`config.mk`:
```
export PLATFORM = asap7
export DESIGN_NAME = chunked_serial_adder_flat
export DESIGN_NICKNAME = d
export VERILOG_FILES = /design/src/rtl/chunked_serial_adder_if.sv /design/src/rtl/chunked_serial_adder.sv /design/src/flat_wrapper.sv
export SDC_FILE = /design/constraint.sdc
export NUM_CORES = 1
export LEC_CHECK = 0
export BUFFER_PORTS_ARGS = -buffer_cell BUFx2_ASAP7_75t_R
export CORE_UTILIZATION = 56
export CORNER = TC
export CTS_CLUSTER_SIZE = 28
export DETAILED_ROUTE_END_ITERATION = 8
export PLACE_DENSITY = 0.83
export SYNTH_ARGS = -nofsm -noshare
export SYNTH_HDL_FRONTEND = slang
export SYNTH_SLANG_ARGS = --single-unit
```
`constraint.sdc`:
```
# times in ps, capacitances in fF
create_clock -name clk -period 333 [get_ports clk]
set_clock_uncertainty 20 [all_clocks]
set_input_delay 0 -clock clk [delete_from_list [all_inputs] [get_ports clk]]
set_output_delay 0 -clock clk [all_outputs]
set_load 1 [all_outputs]
```
`src/rtl/chunked_serial_adder_if.sv`:
```
`default_nettype none
// ============================================================================
// Module      : chunked_serial_adder_if
// Description : start/done handshake and operand/result bundle for the
//               chunked serial adder.
// Revision    : 1.0 - initial release
// ============================================================================
interface chunked_serial_adder_if #(
  parameter int WIDTH = 16
) ();
  logic             start;
  logic [WIDTH-1:0] a;
  logic [WIDTH-1:0] b;
  logic             cin;
  logic             sub;
  logic             ready;
  logic             busy;
  logic             done;
  logic [WIDTH-1:0] s;
  logic             cout;
  logic             ovf;

  modport master (
    output start, a, b, cin, sub,
    input  ready, busy, done, s, cout, ovf
  );

  modport slave (
    input  start, a, b, cin, sub,
    output ready, busy, done, s, cout, ovf
  );
endinterface
`default_nettype wire

```
`src/rtl/chunked_serial_adder.sv`:
```
`default_nettype none
// ============================================================================
// Module      : chunked_serial_adder
// Description : multi-cycle add/subtract, CHUNK bits per clock with a
//               registered ripple carry and signed overflow detection.
// Revision    : 1.0 - initial release
// ============================================================================
module chunked_serial_adder #(
  parameter int WIDTH = 16,
  parameter int CHUNK = 4
) (
  input  logic                   clk,
  input  logic                   rst,
  chunked_serial_adder_if.slave  bus
);

  localparam int NCHUNK = WIDTH / CHUNK;
  localparam int IDX_W  = (NCHUNK > 1) ? $clog2(NCHUNK) : 1;
  localparam logic [IDX_W-1:0] LAST_IDX = IDX_W'(NCHUNK - 1);

  typedef enum logic [1:0] {
    S_IDLE = 2'd0,
    S_RUN  = 2'd1,
    S_DONE = 2'd2
  } state_t;

  state_t           state_q, state_d;
  logic [WIDTH-1:0] a_q, a_d;
  logic [WIDTH-1:0] beff_q, beff_d;
  logic [WIDTH-1:0] s_q, s_d;
  logic [IDX_W-1:0] idx_q, idx_d;
  logic             carry_q, carry_d;
  logic             cout_q, cout_d;
  logic             ovf_q, ovf_d;
  logic [CHUNK:0]   chunk_sum;

  // Operands shift right each RUN cycle so the active chunk is always at
  // bit 0; on the last chunk that slice holds the original sign bits.
  always_comb begin
    chunk_sum = {1'b0, a_q[CHUNK-1:0]} + {1'b0, beff_q[CHUNK-1:0]}
              + {{CHUNK{1'b0}}, carry_q};
  end

  always_comb begin
    state_d = state_q;
    a_d     = a_q;
    beff_d  = beff_q;
    s_d     = s_q;
    idx_d   = idx_q;
    carry_d = carry_q;
    cout_d  = cout_q;
    ovf_d   = ovf_q;
    case (state_q)
      S_IDLE: begin
        if (bus.start) begin
          a_d     = bus.a;
          beff_d  = bus.sub ? ~bus.b : bus.b;
          carry_d = bus.cin ^ bus.sub;
          s_d     = '0;
          idx_d   = '0;
          state_d = S_RUN;
        end
      end
      S_RUN: begin
        a_d     = a_q >> CHUNK;
        beff_d  = beff_q >> CHUNK;
        s_d     = (s_q >> CHUNK) | (WIDTH'(chunk_sum[CHUNK-1:0]) << (WIDTH - CHUNK));
        carry_d = chunk_sum[CHUNK];
        idx_d   = idx_q + IDX_W'(1);
        if (idx_q == LAST_IDX) begin
          cout_d  = chunk_sum[CHUNK];
          ovf_d   = (a_q[CHUNK-1] == beff_q[CHUNK-1]) &&
                    (chunk_sum[CHUNK-1] != a_q[CHUNK-1]);
          state_d = S_DONE;
        end
      end
      S_DONE: begin
        state_d = S_IDLE;
      end
      default: begin
        state_d = S_IDLE;
      end
    endcase
  end

  always_ff @(posedge clk) begin
    if (rst) begin
      state_q <= S_IDLE;
      a_q     <= '0;
      beff_q  <= '0;
      s_q     <= '0;
      idx_q   <= '0;
      carry_q <= 1'b0;
      cout_q  <= 1'b0;
      ovf_q   <= 1'b0;
    end else begin
      state_q <= state_d;
      a_q     <= a_d;
      beff_q  <= beff_d;
      s_q     <= s_d;
      idx_q   <= idx_d;
      carry_q <= carry_d;
      cout_q  <= cout_d;
      ovf_q   <= ovf_d;
    end
  end

  assign bus.ready = (state_q == S_IDLE);
  assign bus.busy  = (state_q == S_RUN);
  assign bus.done  = (state_q == S_DONE);
  assign bus.s     = s_q;
  assign bus.cout  = cout_q;
  assign bus.ovf   = ovf_q;

endmodule
`default_nettype wire

```
`src/flat_wrapper.sv`:
```
// flat-port wrapper written by rule: the top's interface ports become plain ports
module chunked_serial_adder_flat 
#(
  parameter int WIDTH = 16,
  parameter int CHUNK = 4
)
  (clk, rst, bus_start, bus_a, bus_b, bus_cin, bus_sub, bus_ready, bus_busy, bus_done, bus_s, bus_cout, bus_ovf);
  chunked_serial_adder_if #(.WIDTH(WIDTH)) bus_i ();
  input  logic clk;
  input  logic rst;
  input wire logic [$bits(bus_i.start)-1:0] bus_start;
  input wire logic [$bits(bus_i.a)-1:0] bus_a;
  input wire logic [$bits(bus_i.b)-1:0] bus_b;
  input wire logic [$bits(bus_i.cin)-1:0] bus_cin;
  input wire logic [$bits(bus_i.sub)-1:0] bus_sub;
  output wire logic [$bits(bus_i.ready)-1:0] bus_ready;
  output wire logic [$bits(bus_i.busy)-1:0] bus_busy;
  output wire logic [$bits(bus_i.done)-1:0] bus_done;
  output wire logic [$bits(bus_i.s)-1:0] bus_s;
  output wire logic [$bits(bus_i.cout)-1:0] bus_cout;
  output wire logic [$bits(bus_i.ovf)-1:0] bus_ovf;
  assign bus_i.start = bus_start;
  assign bus_i.a = bus_a;
  assign bus_i.b = bus_b;
  assign bus_i.cin = bus_cin;
  assign bus_i.sub = bus_sub;
  assign bus_ready = bus_i.ready;
  assign bus_busy = bus_i.busy;
  assign bus_done = bus_i.done;
  assign bus_s = bus_i.s;
  assign bus_cout = bus_i.cout;
  assign bus_ovf = bus_i.ovf;
  chunked_serial_adder #(.WIDTH(WIDTH), .CHUNK(CHUNK)) u_core (.clk(clk), .rst(rst), .bus(bus_i));
endmodule
```
==> run metrics, run 1 <==
outcome finished clean; initial core utilization 0.585; Design Area, Final about 53 um^2; hold depth 6; initial drt markers between 100 and 150; postcts setup bufs 0; crit share post-route 0.948; relative slew slack 0.686; Area Growth Syn to Fin 34.6%; final hold violations 0; IO Pins 58; Min Hold Slack about 0.8 ps; Die Y 10.4 um; Clock Tree Buf Depth 2; worst setup path startpoint u_core.state_q[1]; Root Buffer BUFx2; Total Power roughly 0.48 mW; WP buf/inv 3; Worst-path clk slew 52 ps; Setup crit end kind register; arrival time at the worst endpoint between 300 and 400 ps; CP top delay family buffers and inverters; largest net degree at the start of global routing 28; unrepaired setup endpoints after global routing no; worst skew pair latency roughly 61 ps; cts bufs inserted 5; Die Wd 10.4 um; pwr/cell area around 9000 nW/um^2; Total GRT Usage 0.0990; # fillers approximately 310; CP max FO 16; Inst Count DP between 300 and 400; DR pass1 iterations 4; Placement Rows 30; # diodes 0; Die Area 108 um^2; Setup CP Type reg -> reg; max-slew violations 0; drt via density ~6.6; Synth Area per Inst around 0.14 um^2; total of warnings raised by yosys 1; Worst Hold Class in -> reg; DRC viols 0; number of cells upsized or downsized after cts 0; drt wl/cell about 1.8 um; DRT Wirelength 888 um; Core Util, Final 0.788; nets between 400 and 500; Max Cap Viol 0; GPL Wtd Cong 0.509; Vias 3,288; Setup crit start kind register; htree depth 2; Worst IR Drop VDD 3.39 mV; Synth Net Count about 320; Post-Layout Cell Count between 400 and 500; reg2reg start u_core.state_q[1]; R2R cell count 6; core area about 68 um^2; Max Clock Freq 3.17 GHz; Critical-path top delay cell DFFHQNx1; Routed Antenna Nets 0; TritonCTS clock tree built; Setup WS post-layout 17.3 ps; CP required 362 ps; CTS Hold Bufs 101; clk sinks 55; Overflow after GRT 0; Final Setup Violations 0; Setup TNS 0 ps; CP Depth 6; Mapped Cells about 280; P_leak between 40 and 50 nW; share of layout cells above drive strength 1 0.558; Seq/Total Area, Yosys 0.404; crit-path max cell delay roughly 94 ps; synthesized cell area 39.7 um^2; PortBufs 57; Tightest Pin Transition a little over 100 ps; Netlist cell types 29; HP Start bus_a[15]; HPWL after DPL 515 um; Synth Register Bits 55; Place WS ~33 ps; first-pass GRT wire length 1410 um; Placed Area about 44 um^2; Worst path most repeated cell BUFx2; Tmin final approximately 320 ps; Critical Path, Cell by Cell INVx2 > OAI21x1 > BUFx2 > OA211x2 > AOI211x1 > BUFx2; vias in the first global route about 3,100
cell families (layout without fill, tap and decap cells):
logic type      after synthesis  after routing  synth area share
compound gates               98             98             0.319
buf+inv                      70            233             0.112
flops                        55             55             0.404
simple gates                 27             27            0.0596
xor+xnor                     21             21            0.0849
fa+ha+maj                     5              5            0.0202
cell usage after synthesis, drive strengths merged:
cell type | number | area share
AND2 | 8 | 0.018
AND3 | 4 | 0.0088
AO21 | 4 | 0.0088
AO22 | 12 | 0.040
AO221 | 12 | 0.044
AO32 | 19 | 0.056
AOI21 | 2 | 0.0059
AOI211 | 12 | 0.053
BUF | 22 | 0.054
DFFHQN | 55 | 0.40
FA | 2 | 0.010
INV | 48 | 0.058
MAJ | 3 | 0.0099
NAND2 | 8 | 0.018
NOR2 | 2 | 0.0044
OA21 | 2 | 0.0051
OA211 | 16 | 0.047
OAI21 | 14 | 0.041
OAI22 | 5 | 0.018
OR2 | 2 | 0.0044
OR3 | 3 | 0.0066
XNOR2 | 18 | 0.073
XOR2 | 3 | 0.012
report_power, final:
part / switching, mW / internal (mW)
Sequential: 0.0120 / 0.216
Clock: 0.0630 / 0.0560
Combinational: 0.0595 / 0.0749
Total: 0.135 / 0.347
layout make-up:
cell class                      instances  area, um^2  area share
Multi-Input combinational cell        151        19.2       0.359
Sequential cell                        55        16.0       0.300
Timing Repair Buffer                  177        13.1       0.245
Inverter                               48        2.30      0.0431
Tap cell                               60        1.75      0.0328
Clock buffer                            8        1.04      0.0194
flip-flops by register name, indices dropped and copies added (netlist names):
register	flops
u_core.bus.ovf	1
u_core.idx_q	2
u_core.bus.s	16
u_core.carry_q	1
u_core.state_q	2
u_core.beff_q	16
u_core.a_q	16
u_core.bus.cout	1
path summary, 6_finish.rpt:
kind	endpoint	slack, ps
worst max-delay path	u_core.a_q[1]	17
worst min-delay path	u_core.a_q[15]	0.8
worst max register to register	u_core.a_q[1]	17
worst min register to register	u_core.bus.s[13]	34
per-layer routing:
metal	wire length, um	share of wire	up-vias	track usage
M4	76	0.086	34	0.0292
M3	465	0.52	204	0.215
M2	309	0.35	1758	0.201
M7	0	0	-	0
M6	0	0	0	0
M1	-	-	1292	-
M5	36	0.041	0	0.0334
tightest hold or removal path, cell delays in order:
cell and delay (ps):
BUFx2 15, BUFx2 17, BUFx2 17, BUFx2 17
AO32x1 18, BUFx2 18
cells in the final DEF, fill, tap and decap left out:
master	instances
AO221x1	12
OR3x1	3
AO21x1	4
OAI21x1	14
DFFHQNx1	55
BUFx24	1
NOR2x1	2
OAI22x1	5
AOI21x1	2
BUFx6f	1
XNOR2x2	18
BUFx2	174
FAx1	2
MAJx2	3
AND2x2	8
BUFx3	7
AND3x1	4
XOR2x2	3
OA211x2	16
INVx2	7
BUFx4f	2
INVx1	40
OR2x2	2
NAND2x1	8
INVx8	1
AO22x1	12
OA21x2	2
AOI211x1	12
AO32x1	19
Power figures use the tool's default switching activity.
==> run 2: changes to the inputs <==
--- a/config.mk
+++ b/config.mk
@@ -8,2 +8,3 @@
 export BUFFER_PORTS_ARGS = -buffer_cell BUFx2_ASAP7_75t_R
+export CORE_MARGIN = 2
 export CORE_UTILIZATION = 56
--- a/constraint.sdc
+++ b/constraint.sdc
@@ -5,2 +5,2 @@
 set_output_delay 0 -clock clk [all_outputs]
-set_load 1 [all_outputs]
+set_load 10 [all_outputs]
==> run metrics, run 2 (synthesized netlist as in run 1, its figures left out) <==
DRT Wirelength 959 um (+8.0%); Final Setup Violations 0 (unchanged); Int Pwr 0.325 mW (-6.2%); Max Cap Viol 0 (unchanged); initial drt markers 144 (+13%); cts bufs inserted 5 (unchanged); sw frac 0.306 (+0.0263); most common cell after layout, fill and taps aside BUFx2; outcome finished clean; DRC viols 0 (unchanged); nets 477 (unchanged); # diodes 0 (unchanged); Critical Path, Cell by Cell INVx2 > BUFx3 > AND2x2 > BUFx2; CP max FO 15 (-1); initial core utilization 0.589 (+0.00379); TritonCTS clock tree built; final hold violations 0 (unchanged); unrepaired setup endpoints after global routing no; pwr/cell area 8830 nW/um^2 (-2.1%); Setup crit start kind register; worst r2r dst u_core.a_q[9]; drt via density 6.49 (-1.5%); reg2reg start u_core.state_q[1]; worst skew pair latency 59 ps (-2 ps); clk sinks 55 (unchanged); Combinational Power Share 0.306 (+0.027); number of cells upsized or downsized after cts 0 (unchanged); Vias 3,239 (-1.5%); Worst Hold Class in -> reg; core area 67.4 um^2 (-0.65%); Routed Antenna Nets 0 (unchanged); Place WS 31.7 ps (-0.793 ps); crit-path max cell delay 99 ps (+5 ps); first-pass GRT wire length 1470 um (+4.3%); Inst Count DP 380 (+0.26%); Die Wd 12.4 um (+19%); CP required 313 ps (-49 ps); Tmin final 306 ps (-9.62 ps); Area Growth Syn to Fin 33.8%; most frequent cells in the layout 173 x BUFx2, 55 x DFFHQNx1, 40 x INVx1; Worst IR Drop VDD 2.70 mV (-20%); GPL Wtd Cong 0.531 (+4.3%); relative slew slack 0.702 (+0.0166); Worst-path clk slew 50 ps (-2 ps); Design Area, Final 53.1 um^2 (-0.60%); CTS Hold Bufs 102 (+0.99%); Post-Layout Cell Count 499 (unchanged); Die Area 154 um^2 (+42%); DR pass1 iterations 4 (unchanged); htree depth 2 (unchanged); Placement Rows 30 (unchanged); r2r setup slk 28 ps (+10 ps); Max Clock Freq 3.27 GHz (+3.1%); IO Pins 58 (unchanged); Placed Area 44.2 um^2 (about the same); vias in the first global route 3,088 (-0.90%); PortBufs 57 (unchanged); arrival time at the worst endpoint 286 ps (-59 ps); HP Start bus_a[14]; net load switching power 0.143 mW (+6.5%); postcts setup bufs 0 (unchanged); Root Buffer BUFx2; Tightest Pin Transition 95.2 ps (-5.31 ps); Total GRT Usage 0.0729 (-0.0261); Setup WS post-layout 26.9 ps (+9.62 ps); WHS Endpoint u_core.a_q[14]; Setup TNS 0 ps (unchanged); Setup crit end kind output port; share of layout cells above drive strength 1 0.558 (unchanged); sequential share of power 0.487 (+0.013); hold depth 6 (unchanged); Clock Tree Buf Depth 2 (unchanged); crit share post-route 0.919 (-0.0289); R2R cell count 7 (+1); P_leak 43.4 nW (-1.0%); HPWL after DPL 566 um (+9.8%); power share of the clock group 0.207 (-0.040); Critical-path top delay cell DFFHQNx1; largest net degree at the start of global routing 28 (unchanged); drt wl/cell 1.92 um (+8.0%); Setup CP Type reg -> out; Die Y 12.4 um (+19%); Overflow after GRT 0 (unchanged); max-slew violations 0 (unchanged)
-- run 2: power groups by stage --
stage / logic (mW) / registers (mW) / clock network (mW)
CTS: 0.138 / 0.228 / 0.0961
global placement: 0.112 / 0.236 / 0
detailed placement: 0.113 / 0.237 / 0
floorplan: 0.0995 / 0.234 / 0
global route: 0.149 / 0.229 / 0.101
finish: 0.144 / 0.228 / 0.0970
-- run 2: layer usage --
| metal | routed length (um) | part of all wire | up-vias | GRT usage |
|---|---|---|---|---|
| M1 | - | - | 1292 | - |
| M2 | 319 | 0.33 | 1672 | 0.147 |
| M3 | 473 | 0.49 | 228 | 0.158 |
| M4 | 101 | 0.11 | 47 | 0.0222 |
| M5 | 65 | 0.068 | 0 | 0.0244 |
| M6 | 0 | 0 | 0 | 0 |
| M7 | 0 | 0 | - | 0 |
-- run 2: worst max-delay path: cells and delay by family (launching register included) --
kind	cells	cell delay [ps]
flops	1	99
buf+inv	3	92
simple gates	1	32
-- run 2: worst max path at each step --
stage / end / startpoint / slack, ps / depth (start not counted)
after detailed placement: u_core.bus.s[14] / u_core.beff_q[0] / 32 / 8
after CTS: u_core.bus.s[14] / u_core.beff_q[0] / 28 / 8
after global routing: bus_done / u_core.state_q[1] / 17 / 4
after global placement: u_core.bus.s[14] / u_core.beff_q[0] / 40 / 8
after floorplan: u_core.bus.s[14] / u_core.beff_q[0] / 44 / 8
final: bus_done / u_core.state_q[1] / 27 / 4
-- run 2: cell type report --
cell class / count / area [um^2]
clock buffer: 7 / 0.685
clock inverter: 1 / 0.0729
fill: 277 / 14.3
inverter: 48 / 2.30
multi-input combinational: 151 / 19.2
sequential: 55 / 16.0
tap: 60 / 1.75
timing repair buffer: 177 / 13.0
-- run 2: metrics by stage --
step	util	hold WS [ps]	power, mW
after floorplan	-	-13.0	0.334
after global placement	0.656	3.65	0.348
after detailed placement	0.656	4.11	0.350
after CTS	0.778	-18.2	0.462
after global routing	0.788	0.398	0.480
final	0.788	1.46	0.469
